==> config.mk <==
export PLATFORM = ihp-sg13g2
export DESIGN_NAME = cmp_sort_ctrl
export DESIGN_NICKNAME = d
export VERILOG_FILES = /design/src/rtl/cmp_sort_pkg.sv /design/src/rtl/compare.sv /design/src/rtl/cmp_sort_ctrl.sv
export SDC_FILE = /design/constraint.sdc
export NUM_CORES = 1
export LEC_CHECK = 0
export BUFFER_PORTS_ARGS = -buffer_cell sg13g2_buf_4
export CAP_MARGIN = 30
export CORE_ASPECT_RATIO = 1.4
export CORE_MARGIN = 24
export CORE_UTILIZATION = 35
export CTS_BUF_LIST = sg13g2_buf_4
export DETAILED_ROUTE_END_ITERATION = 8
export MAX_ROUTING_LAYER = Metal4
export PLACE_DENSITY = 0.54
export SYNTH_ARGS = -nofsm -noshare
export SYNTH_HDL_FRONTEND = slang
export SYNTH_SLANG_ARGS = --single-unit
==> constraint.sdc <==
create_clock -name clk -period 6.56 [get_ports clk]
set_input_delay 1.968 -clock clk [delete_from_list [all_inputs] [get_ports clk]]
set_output_delay 1.968 -clock clk [all_outputs]
set_load 0.01 [all_outputs]
==> src/rtl/cmp_sort_pkg.sv <==
// Shared types and helpers for the block sorter built around the 8-bit compare unit.
package cmp_sort_pkg;

  localparam int DATA_W = 8;

  typedef enum logic [1:0] {
    LOAD,
    SORT,
    DRAIN
  } sort_state_t;

  // Index width for an N-entry array; never below 1 bit.
  function automatic int clog2(input int n);
    int r;
    r = 1;
    for (int i = 1; i < 32; i++) begin
      if ((1 << i) < n) r = i + 1;
    end
    return r;
  endfunction

endpackage

==> src/rtl/compare.sv <==
// Team combinational magnitude comparator for unsigned 8-bit words.
module compare (
  input  logic [7:0] a,
  input  logic [7:0] b,
  output logic       GREATER,
  output logic       LESS
);

  assign GREATER = (a > b);
  assign LESS    = (a < b);

endmodule

==> src/rtl/cmp_sort_ctrl.sv <==
// Loads N words, bubble-sorts them ascending with one shared compare per clock,
// then streams them out; input and output handshakes never overlap.
module cmp_sort_ctrl
  import cmp_sort_pkg::*;
#(
  parameter int N = 8
) (
  input  logic              clk,
  input  logic              rst,
  input  logic              in_valid,
  output logic              in_ready,
  input  logic [DATA_W-1:0] in_data,
  output logic              out_valid,
  input  logic              out_ready,
  output logic [DATA_W-1:0] out_data,
  output logic              busy,
  output logic [15:0]       cmp_count
);

  localparam int IDX_W = clog2(N);
  localparam logic [IDX_W-1:0] IDX_ONE   = IDX_W'(1);
  localparam logic [IDX_W-1:0] IDX_LAST  = IDX_W'(N - 1);
  localparam logic [IDX_W-1:0] J_LAST    = IDX_W'(N - 2);
  localparam logic [IDX_W-1:0] PASS_LAST = IDX_W'(N - 2);

  generate
    if (N < 2 || N > 16) begin : g_bad_n
      $error("cmp_sort_ctrl: N must be in 2..16");
    end
  endgenerate

  sort_state_t       state, state_nxt;
  logic [IDX_W-1:0]  wr_idx, rd_idx, j, pass;
  logic [IDX_W-1:0]  j_p1;
  logic              swapped;
  logic [DATA_W-1:0] mem [N];

  logic [DATA_W-1:0] cmp_a, cmp_b;
  logic              cmp_gt;
  logic              cmp_less_unused;
  logic              mem_swap;
  logic              load_last, sort_exit, drain_last;

  // Shared comparator: operands are muxed from the adjacent pair at j.
  assign j_p1  = j + IDX_ONE;
  assign cmp_a = mem[j];
  assign cmp_b = mem[j_p1];

  compare u_cmp (
    .a       (cmp_a),
    .b       (cmp_b),
    .GREATER (cmp_gt),
    .LESS    (cmp_less_unused)
  );

  // Strictly-greater only, so equal words keep their order.
  assign mem_swap   = (state == SORT) && cmp_gt;
  assign load_last  = (state == LOAD) && in_valid && (wr_idx == IDX_LAST);
  assign sort_exit  = (j == J_LAST) && (!(swapped || cmp_gt) || (pass == PASS_LAST));
  assign drain_last = (state == DRAIN) && out_ready && (rd_idx == IDX_LAST);

  always_ff @(posedge clk) begin
    if (rst) state <= LOAD;
    else     state <= state_nxt;
  end

  // NOTE: every always_comb output gets a default first so no path can infer a latch.
  always_comb begin
    state_nxt = state;
    unique case (state)
      LOAD:    if (load_last) state_nxt = SORT;
      SORT:    if (sort_exit) state_nxt = DRAIN;
      DRAIN:   if (drain_last) state_nxt = LOAD;
      default: state_nxt = LOAD;
    endcase
  end

  // Handshake flags depend on registered state only.
  always_comb begin
    in_ready  = 1'b0;
    out_valid = 1'b0;
    busy      = 1'b0;
    unique case (state)
      LOAD:    in_ready  = 1'b1;
      SORT:    busy      = 1'b1;
      DRAIN:   out_valid = 1'b1;
      default: ;
    endcase
  end

  assign out_data = mem[rd_idx];

  always_ff @(posedge clk) begin
    if (rst) begin
      wr_idx    <= '0;
      rd_idx    <= '0;
      j         <= '0;
      pass      <= '0;
      swapped   <= 1'b0;
      cmp_count <= '0;
    end else begin
      unique case (state)
        LOAD: begin
          if (in_valid) begin
            wr_idx <= load_last ? '0 : wr_idx + IDX_ONE;
            if (load_last) begin
              cmp_count <= '0;
              pass      <= '0;
              j         <= '0;
              swapped   <= 1'b0;
            end
          end
        end
        SORT: begin
          cmp_count <= cmp_count + 16'd1;
          if (j == J_LAST) begin
            j       <= '0;
            pass    <= pass + IDX_ONE;
            swapped <= 1'b0;
          end else begin
            j       <= j_p1;
            swapped <= swapped | cmp_gt;
          end
        end
        DRAIN: begin
          if (out_ready) rd_idx <= drain_last ? '0 : rd_idx + IDX_ONE;
        end
        default: ;
      endcase
    end
  end

  // NOTE: the storage array has no reset; its contents only matter once a block
  // is loaded. Non-blocking writes let the two swap assignments read old values.
  always_ff @(posedge clk) begin
    if (state == LOAD && in_valid) begin
      mem[wr_idx] <= in_data;
    end else if (mem_swap) begin
      mem[j]    <= mem[j_p1];
      mem[j_p1] <= mem[j];
    end
  end

endmodule

### Yosys cells after proc, flatten, opt, wreduce, memory -nomap -nowiden

Memory sizes are Yosys's and may differ from the RTL's. A register that Yosys moved wholly into a read port is not among the register bits.
Cells that the tools add are included.

* flip-flop bits (word level): 147
* latch bits: 0
* RAM bits: 64
* ROM bits: 0
* input bits: 12
* output and inout port bits: 27
* logic and storage cells: 77
* memories: 1

* add/subtract/negate cells: 5
* multiply operators: 0
* divide/modulo/power cells: 0
* order comparisons: 1
* eq/ne operators: 11
* shifts and indexed selects: 0
* mux-type cells: 34
* bitwise logic cells: 1
* reductions and logical operators: 17

Memory list
* mem: words 8, bits a word 8, read ports 3, clocked after Yosys merged registers in 2, write ports 2, RTL line cmp_sort_ctrl.sv:36 `logic [DATA_W-1:0] mem [N];`

Operators by type and width (number)
* $mux 32: 6
* $add 32x1->32 const B: 4
* $eq 32x3->1 const B: 4
* $pmux 32 s2: 2
* $mux 16: 2
* $pmux 16 s2: 1
* $add 16x1->16 const B: 1
* $mux 3: 5
* $mux 1: 12
* $gt 8x8->1: 1
* $mux 8: 1
* $ne 2x2->1 const B: 4
* $reduce_or 8->1: 1
* $logic_and 1x1->1: 6
* $mux 2: 3
* $pmux 2 s3: 1
* $reduce_and 3->1: 2
* $reduce_and 2->1: 2
* $reduce_and 4->1: 1
* $eq 2x1->1 const B: 1
* $eq 2x2->1 const B: 1
* $logic_not 2->1: 1
* $logic_or 1x1->1: 2
* $ne 2x1->1 const B: 1
* other kinds (4): 4

### Logic depth before layout (Yosys ltp)

Gate-level depths: netlist of the first run.
An unclocked memory read counts as a cell.

* depth after elaboration: 9
* depth in mapped cells: 18

### Modules after synthesis

A second synthesis of the first run with hierarchy kept.

* cell total of the unflattened synthesis: 1401
* area, all modules: 23388.7 um^2

By module, submodules not included
* cmp_sort_ctrl: instances 1, cells each 1366, area an instance 23064.0 um^2, seq. area each 10630.6 um^2
* compare: instances 1, cells each 35, area an instance 324.7 um^2, seq. area each 0.0 um^2

### Least setup slack after synthesis of the first run

OpenSTA, ideal clock, no wires.

* kind: input to register
* start: in out_ready
* end: reg rd_idx[31]
* setup time: 0.122 ns
* data arrival time: 3.624 ns
* data required time: 6.438 ns
* slack: 2.814 ns
* stages: 14
* path buffers: 4
* cell sequence: inv_1 nor4_2 and4_1 buf_2 and4_1 and2_1 buf_8 and4_1 buf_2 and4_1 buf_8 nand4_1 xor2_1 nor2_1

* longest elaborated chain between the ends: 3

RTL lines
* start: declaration: RTL line cmp_sort_ctrl.sv:14 `input logic out_ready,`
* $logic_and 1x1->1 (2 in series): RTL line cmp_sort_ctrl.sv:60 `assign drain_last = (state == DRAIN) && out_ready && (rd_idx == IDX_LAST);`
* $mux 32: RTL line cmp_sort_ctrl.sv:126 `if (out_ready) rd_idx <= drain_last ? '0 : rd_idx + IDX_ONE;`
* end signal: assignment: RTL line cmp_sort_ctrl.sv:126
* end: declaration: RTL line cmp_sort_ctrl.sv:33 `logic [IDX_W-1:0] wr_idx, rd_idx, j, pass;`

Parallel ways exist; a longest one is shown, timed or not.
A chain may end at the register's enable or synchronous reset.

==> run metrics, run 1 <==
run status finished, final reports clean; CP delay by family, top compound AO/OA/AOI/OAI gates; hold_ws between 0.2 and 0.3 ns; post-cts hold buffer count 0; unrepaired setup endpoints after global routing false; DRC errors left 0; fin area about 26000 µm²; crit-path max FO 8; Slowest cell on crit path nand3_1; CP Launch Type register; H-Tree Depth 3; number of synthesized register bits 217; WP data required roughly 6.8 ns; Core Rows 81; placer congestion estimate ~0.62; Critical Path Max Stage Delay slightly above 0.7 ns; core area slightly below 70000 µm²; post_cts resized 0; most frequent cells in the layout dfrbpq_1 (217), tiehi (217), nor2_1 (174); Synth warnings 1; Post-DP Area 25430 µm²; Die Y between 300 and 400 µm; Post CTS Setup Buffer Count 0; total power just over 3 mW; Finished Layout Cells between 1500 and 2000; worst min path class reg2reg; Max transition margin between 60% and 70%; clk_skew around 0.024 ns; number of global-route vias before repair between 10000 and 15000; GRT Total Usage under 10%; Power Dens Cells approximately 110 nW/µm²; CTS Root Cell buf_4; area of the multi-input gates 11760 µm²; CP endpoint kind register; Setup-failing EPs final 0; Mapped Cells approximately 1400; DP HPWL about 39000 µm; area grow syn2layout 9.395%; Synth cell types 40; Post-Place Cells 1640; share of cells above drive strength 1 6.842%; CP bufs+invs 5; max frequency 246.9 MHz; minimum clock period ~4.1 ns; fill cell instance count of the final layout roughly 4300; FF-to-FF Start j[1]; Seq/Total Area, Yosys between 40% and 50%; I/O pin count 39; setup TNS 0 ns; critical path type reg2reg; # Taps 0; crit path DAT between 4 and 5 ns; endpoints failing hold 0; Initial Util roughly 35%; Register Area roughly 11000 µm²; latest clock arrival within the worst-skew pair about 0.42 ns; gr ovfl total 0; final period utilization 61.74%; number of I/O port buffers 38; Die Area 96390 µm²; drt first pass iters 5; Crit path top cell by count buf_1; CP Cell Sequence buf_1 -> buf_1 -> buf_1 -> buf_1 -> nor2b_1 -> mux2_1 -> a22oi_1 -> o21ai_1 -> o21ai_1 -> a221oi_1 -> buf_1 -> o21ai_1 -> nand3_1 -> a221oi_1 -> a21oi_1; 1st-iter DRT viols between 600 and 700; Final Slew Violations 0; largest net degree at the start of global routing 9; clock buffer count from CTS 47; fin nets 1701; Clock Pin Slew Worst Setup and Hold Paths around 0.050 ns; Avg Cell Area, Syn about 17 µm²; global-route wire length before repair ~77000 µm; Total Wirelength between 50000 and 60000 µm; initial antenna violation count 0; maximum VDD drop about 0.0023 V; slew of the pin with the lowest slew margin 0.7764 ns; Antenna Violating Nets Remaining 0; via count 11060; CP Launch Point j[1]; Mapped Area 24000 µm²; vias per cell 6.466; max-fanout violation count 0; DR WL/cell ~29 µm; Main synth FF type dfrbpq_1; CTS tree done; max cap viols 0; HP Start swapped; CTS max path bufs 3; # diodes 0; die width between 200 and 300 µm; clock sink count between 200 and 250; P_leak 2667 nW
per-layer routing:
| metal | routed length, µm | GRT usage (%) |
|---|---|---|
| Metal2 | 27250 | 18.70 |
| Metal3 | 19770 | 9.442 |
| Metal4 | 3259 | 0.4251 |
| Metal5 | 0 | - |
worst min-delay path: cells and delay by family (launching register included):
kind / cells / cell delay (ns)
compound gates: 1 / 0.05
simple gates: 1 / 0.03
flops: 1 / 0.18
synth_stat cells, types with 36 or more instances:
cell / instances / area [µm²]
dfrbpq_1: 217 / 10630
nand3_1: 40 / 362.9
a21oi_1: 81 / 734.8
o21ai_1: 102 / 925.3
a22oi_1: 54 / 585.8
xor2_1: 57 / 827.4
xnor2_1: 46 / 667.7
nor2_1: 174 / 1263
inv_1: 48 / 261.3
nand2_1: 114 / 827.4
and2_1: 39 / 353.8
buf_1: 80 / 580.6
nand4_1: 36 / 391.9
mux4_1: 42 / 1600
through the flow:
step	util [%]	setup WS, ns
final	38.76	2.510
after floorplan	-	2.814
after CTS	38.76	2.607
after global placement	37.53	2.280
after global routing	38.76	2.353
after detailed placement	37.53	2.246
final timing paths:
check / depth (start not counted) / slack [ns] / endpoint
worst min register to register: 2 / 0.29 / swapped
worst max-delay path: 15 / 2.51 / mem[0][5]
worst max register to register: 15 / 2.51 / mem[0][5]
worst min-delay path: 2 / 0.29 / swapped
report_power, final:
part | internal [mW] | switching [mW]
Sequential | 1.92 | 0.0768
Combinational | 0.189 | 0.211
Clock | 0.285 | 0.332
Total | 2.39 | 0.620
logic make-up after synthesis:
group / count (synthesis) / synth area share [%]
flip-flops: 217 / 44.29
AO/OA/AOI/OAI: 286 / 12.22
other: 1 / 0.03024
buffers and inverters: 178 / 6.690
AND/OR/NAND/NOR: 563 / 21.06
multiplexers: 79 / 9.479
XOR/XNOR: 103 / 6.229
flip-flops by register name, summed over array words and instances (netlist names), named ones only:
name and flops:
mem 64, j 32, pass 32, rd_idx 32
wr_idx 32, cmp_count 16, state 2, swapped 1
area by class of cell:
cell class	instances	share of cell area [%]
Multi-Input combinational cell	1031	44.79
Clock inverter	21	0.4698
Tie cell	217	5.997
Timing Repair Buffer	125	4.505
Clock buffer	49	2.708
Inverter	50	1.050
Sequential cell	217	40.48
Power figures use the tool's default switching activity.
==> inputs of run 2 (changes only) <==
--- a/config.mk
+++ b/config.mk
@@ -13,7 +13,7 @@
 export CTS_BUF_LIST = sg13g2_buf_4
 export DETAILED_ROUTE_END_ITERATION = 8
 export MAX_ROUTING_LAYER = Metal4
-export PLACE_DENSITY = 0.54
+export PLACE_DENSITY = 0.55
 export SYNTH_ARGS = -nofsm -noshare
 export SYNTH_HDL_FRONTEND = slang
 export SYNTH_SLANG_ARGS = --single-unit
==> constraint.sdc (replaced) <==
create_clock -name clk -period 3.5 [get_ports clk]
set_input_delay 1.05 -clock clk [delete_from_list [all_inputs] [get_ports clk]]
set_output_delay 1.05 -clock clk [all_outputs]
set_load 0.01 [all_outputs]
==> run metrics, run 2 (synthesized netlist as in run 1, its figures left out) <==
minimum clock period 3.026 ns (-1.024 ns); # diodes 0 (unchanged); CTS max path bufs 3 (unchanged); CTS Root Cell buf_4; Power Dens Cells 216.1 nW/µm² (+88%); Post-Place Cells 1655 (+0.91%); WP data required 3.75 ns (-3.08 ns); slew of the pin with the lowest slew margin 0.4544 ns (-0.3220 ns); endpoints failing hold 0 (unchanged); post_cts resized 0 (unchanged); Setup-failing EPs final 0 (unchanged); most frequent cells in the layout dfrbpq_1 (217), tiehi (217), nor2_1 (174); setup TNS 0 ns (unchanged); max-fanout violation count 0 (unchanged); CTS tree done; Antenna Violating Nets Remaining 0 (unchanged); vias per cell 6.406 (-0.93%); Total Wirelength 50590 µm (+0.61%); number of I/O port buffers 38 (unchanged); largest net degree at the start of global routing 9 (unchanged); post-route worst setup slack 0.4735 ns (-2.036 ns); Clock Pin Slew Worst Setup and Hold Paths 0.05 ns (about the same); fin nets 1718 (+1.0%); area grow syn2layout 9.992%; DRC errors left 0 (unchanged); global-route wire length before repair 77410 µm (+0.36%); crit path DAT 3.28 ns (-1.04 ns); DP HPWL 38400 µm (-0.49%); 1st-iter DRT viols 848 (+24%); Core Rows 81 (unchanged); maximum VDD drop 0.003118 V (+38%); fill cell instance count of the final layout 4307 (-0.78%); clock buffer count from CTS 49 (+4.3%); die width 269.3 µm (unchanged); core area 67750 µm² (unchanged); max FFs per register 64 (unchanged); P_leak 2668 nW (about the same); DP Worst Slack 0.3792 ns (-1.867 ns); clk_skew 0.03865 ns (+0.01457 ns); CP endpoint kind register; DR WL/cell 29.28 µm (-0.44%); H-Tree Depth 3 (unchanged); via count 11070 (+0.11%); initial antenna violation count 0 (unchanged); CP Launch Type register; worst min path class reg2reg; Finished Layout Cells 1728 (+1.1%); unrepaired setup endpoints after global routing false; Initial Util 35.43% (unchanged); Max transition margin 81.88% (+13 points); critical path type reg2reg; run status finished, final reports clean; final period utilization 86.47% (+25 points); Die Y 357.9 µm (unchanged); max frequency 330.4 MHz (+34%); post-cts hold buffer count 0 (unchanged); gr ovfl total 0 (unchanged); Final Slew Violations 0 (unchanged); clock sink count 217 (unchanged); latest clock arrival within the worst-skew pair 0.41 ns (about the same); Post CTS Setup Buffer Count 0 (unchanged); crit-path max FO 8 (unchanged); number of global-route vias before repair 10780 (-1.5%); GRT Total Usage 9.536% (+0.021 points); max cap viols 0 (unchanged); placer congestion estimate 0.6124 (-0.55%); share of cells above drive strength 1 7.234% (+0.39 points); drt first pass iters 5 (unchanged); I/O pin count 39 (unchanged); # Taps 0 (unchanged); Largest Register mem; Die Area 96390 µm² (unchanged)
[run 2: routing by layer]
layer / routed length (µm) / track usage [%]
Metal2: 26900 / 18.13
Metal3: 20200 / 9.773
Metal4: 3494 / 0.6398
Metal5: 0 / -
[run 2: power by group]
part	total (mW)	internal (mW)	switching, mW
clock network	1.18	0.541	0.641
registers	3.76	3.60	0.157
logic	0.766	0.357	0.409
total	5.70	4.50	1.21
[run 2: per-stage QoR]
stage | utilization [%] | instance area (µm²) | total power [mW] | hold WS (ns)
after floorplan | - | 25570 | 4.309 | 0.2632
after detailed placement | 37.70 | 25540 | 4.550 | 0.2834
after global placement | 37.70 | 25540 | 4.543 | 0.2808
after CTS | 38.97 | 26400 | 5.725 | 0.2973
final | 38.97 | 26400 | 5.705 | 0.2918
after global routing | 38.97 | 26400 | 5.936 | 0.3177
[run 2: area by class of cell]
class                   count  area [µm²]  area share, %
multi-input cells        1031       11760          44.54
flip-flops and latches    217       10630          40.26
tie cells                 217        1575          5.965
repair buffers            140        1301          4.927
clock buffers              49       711.2          2.694
inverters                  50       275.8          1.045
clock inverters            24       148.8         0.5635
[run 2: worst paths after layout]
check / start / depth (start not counted) / slack, ns / end
max: j[0] / 14 / 0.47 / mem[2][4]
min: swapped / 2 / 0.29 / swapped
max reg2reg: j[0] / 14 / 0.47 / mem[2][4]
min reg2reg: swapped / 2 / 0.29 / swapped
[run 2: critical path: stages (launching register included)]
cell and delay, ns:
dfrbpq_1 0.25, buf_1 0.22, inv_1 0.19, a21o_1 0.15
a221oi_1 0.40, a21oi_1 0.16, o21ai_1 0.14, a221oi_1 0.14
buf_1 0.21, o21ai_1 0.16, buf_1 0.22, buf_1 0.29
buf_1 0.17, a21oi_1 0.08, a22oi_1 0.09
==> inputs of run 3 (changes only) <==
--- a/config.mk
+++ b/config.mk
@@ -5,6 +5,7 @@
 export SDC_FILE = /design/constraint.sdc
 export NUM_CORES = 1
 export LEC_CHECK = 0
+export ABC_AREA = 1
 export BUFFER_PORTS_ARGS = -buffer_cell sg13g2_buf_4
 export CAP_MARGIN = 30
 export CORE_ASPECT_RATIO = 1.4
@@ -13,7 +14,8 @@
 export CTS_BUF_LIST = sg13g2_buf_4
 export DETAILED_ROUTE_END_ITERATION = 8
 export MAX_ROUTING_LAYER = Metal4
-export PLACE_DENSITY = 0.55
+export PLACE_DENSITY = 0.56
+export SKIP_CTS_REPAIR_TIMING = 1
 export SYNTH_ARGS = -nofsm -noshare
 export SYNTH_HDL_FRONTEND = slang
 export SYNTH_SLANG_ARGS = --single-unit
==> constraint.sdc (replaced) <==
create_clock -name clk -period 3.5 [get_ports clk]
set_input_delay 1.05 -clock clk [delete_from_list [all_inputs] [get_ports clk]]
set_output_delay 1.05 -clock clk [all_outputs]
set_load 0.005 [all_outputs]
==> run metrics, run 3 <==
crit path DAT 3.44 ns (+0.16 ns); clk_skew 0.02507 ns (-0.01358 ns); Clock Pin Slew Worst Setup and Hold Paths 0.05 ns (about the same); Logic pwr share 23.7% (+10 points); global-route wire length before repair 79060 µm (+2.1%); max cap viols 0 (unchanged); # Taps 0 (unchanged); via count 12150 (+9.8%); unrepaired setup endpoints after global routing false; Mapped Cells 1655 (+16%); slew of the pin with the lowest slew margin 0.6625 ns (+0.2081 ns); CTS max path bufs 3 (unchanged); Final Slew Violations 0 (unchanged); DR WL/cell 24.97 µm (-15%); 1st-iter DRT viols 822 (-3.1%); clock sink count 217 (unchanged); Post-DP Area 25050 µm² (-1.9%); number of I/O port buffers 38 (unchanged); Synth cell types 32 (-20%); Largest Register mem; share of cells above drive strength 1 6.305% (-0.93 points); drt first pass iters 5 (unchanged); most frequent cell after synthesis nand2_1; Mapped Area 22500 µm² (-6.3%); die width 262.3 µm (-2.6%); Initial Util 35.65% (+0.22 points); Core Rows 78 (-3.7%); Synth top cells by count nand2_1 (235), inv_1 (226), nor2_1 (221); fin area 25920 µm² (-1.8%); max-fanout violation count 0 (unchanged); max frequency 314.6 MHz (-4.8%); Die Y 348 µm (-2.8%); WP data required 3.76 ns (about the same); CTS tree done; gr ovfl total 0 (unchanged); Metal2 WL 27220 µm (+1.2%); number of synthesized register bits 217 (unchanged); GRT Total Usage 10.19% (+0.66 points); Avg Cell Area, Syn 13.60 µm² (-19%); maximum VDD drop 0.004103 V (+32%); initial antenna violation count 0 (unchanged); Reg2Reg Setup Slack 0.32 ns (-0.15 ns); HP Start rd_idx[21]; CP endpoint kind register; cell internal pwr 4.719 mW (+5.0%); Metal4 WL post-DR 4214 µm (+21%); max FFs per register 64 (unchanged); sequential power share 58.3% (-7.5 points); area grow syn2layout 15.19%; latest clock arrival within the worst-skew pair 0.40 ns (about the same); Seq/Total Area, Yosys 47.25% (+3.0 points); crit-path max FO 8 (unchanged); Power Dens Cells 253.0 nW/µm² (+17%); Setup-failing EPs final 0 (unchanged); run status finished, final reports clean; clock buffer count from CTS 48 (-2.0%); worst min path class reg2reg; commonest non-fill, non-tap cell in the layout inv_1; area leader, netlist dfrbpq_1; Total Wirelength 51090 µm (+0.98%); Max transition margin 73.58% (-8.3 points); P_leak 2379 nW (-11%); Die Area 91280 µm² (-5.3%); minimum clock period 3.179 ns (+0.1526 ns); vias per cell 5.938 (-7.3%); Sw Share 28.00% (+6.8 points); DRC errors left 0 (unchanged); fin nets 2034 (+18%); I/O pin count 39 (unchanged); Net Sw Power 1.836 mW (+52%); CTS Root Cell buf_4; post-synth top area share 47.25% (+3.0 points); Main synth FF type dfrbpq_1; power share of the clock group 18.0% (-2.8 points); Metal3 wire length 19650 µm (-2.7%); DP HPWL 40080 µm (+4.4%); Synth warnings 1 (unchanged); # diodes 0 (unchanged); number of global-route vias before repair 11710 (+8.6%); final period utilization 90.83% (+4.4 points); endpoints failing hold 0 (unchanged); critical path type reg2reg; placer congestion estimate 0.6900 (+13%); most frequent cells in the layout inv_1 (244), nand2_1 (235), nor2_1 (221); core area 63120 µm² (-6.8%); Antenna Violating Nets Remaining 0 (unchanged); Area contributors post-synth dfrbpq_1 (47%), nand2_1 (7.6%), nor2_1 (7.1%), inv_1 (5.5%), a21oi_1 (4.9%); largest net degree at the start of global routing 9 (unchanged); H-Tree Depth 3 (unchanged); CP Launch Type register; setup TNS 0 ns (unchanged)
-- run 3: cell count changes in the layout (fill, tap and decap cells not counted), sizes merged, moves of 46 or more --
cell   change
xnor2     -46
nand2    +125
nand3     +46
inv      +180
nor3     +100
nor2      +48
xor2      -57
-- run 3: area by class of cell --
class | instances | area, µm²
clock inverters | 25 | 148.8
clock buffers | 49 | 711.2
repair buffers | 174 | 1555
flip-flops and latches | 217 | 10630
tie cells | 217 | 1575
inverters | 229 | 1252
fillers | 4118 | 37200
multi-input cells | 1135 | 10050
-- run 3: worst max-delay path, stage by stage (launching register included) --
cell	delay, ns
dfrbpq_1	0.29
buf_1	0.22
buf_1	0.22
buf_1	0.22
a21oi_1	0.11
o21ai_1	0.07
a21o_1	0.14
nand2_1	0.07
buf_1	0.14
a22oi_1	0.15
a21oi_1	0.14
nand2_1	0.10
inv_2	0.08
nand2_1	0.06
buf_1	0.12
nor2_1	0.16
nor2_1	0.55
nand2_1	0.14
nand3_1	0.06
-- run 3: logic make-up after synthesis --
logic type | after synthesis | synth area share (%)
and+or+nand+nor | 795 | 29.67
AOI/OAI and AO/OA | 340 | 14.97
buffers and inverters | 302 | 8.073
DFF | 217 | 47.25
other | 1 | 0.03226
-- run 3: path summary, 6_finish.rpt --
kind	endpoint	depth (start not counted)
setup / recovery	mem[5][2]	18
hold / removal	rd_idx[21]	2
setup reg to reg	mem[5][2]	18
hold reg to reg	rd_idx[21]	2
-- run 3: layer usage --
layer	part of all wire (%)	GRT usage [%]
Metal2	53	19.76
Metal3	38	10.16
Metal4	8.2	0.6615
Metal5	0	-
-- run 3: power by group through the flow --
stage          clock (mW)  combinational [mW]  sequential (mW)
3_3_place_gp            0                1.52             3.87
5_1_grt              1.32                1.74             3.85
4_1_cts              1.21                1.54             3.82
3_5_place_dp            0                1.53             3.87
6_report             1.18                1.55             3.82
2_1_floorplan           0               0.992             3.79
-- run 3: per-stage QoR --
| stage | std cells | hold WS, ns | util (%) | setup WS, ns | total power [mW] |
|---|---|---|---|---|---|
| 4_1_cts | 2045 | 0.3118 | 41.05 | 0.3323 | 6.571 |
| 6_report | 2046 | 0.3073 | 41.06 | 0.3209 | 6.558 |
| 3_3_place_gp | 1971 | 0.2950 | 39.69 | 0.1552 | 5.394 |
| 2_1_floorplan | 1871 | 0.2764 | - | 0.3419 | 4.782 |
| 5_1_grt | 2046 | 0.3251 | 41.06 | 0.04619 | 6.904 |
| 3_5_place_dp | 1971 | 0.2976 | 39.69 | 0.03068 | 5.402 |
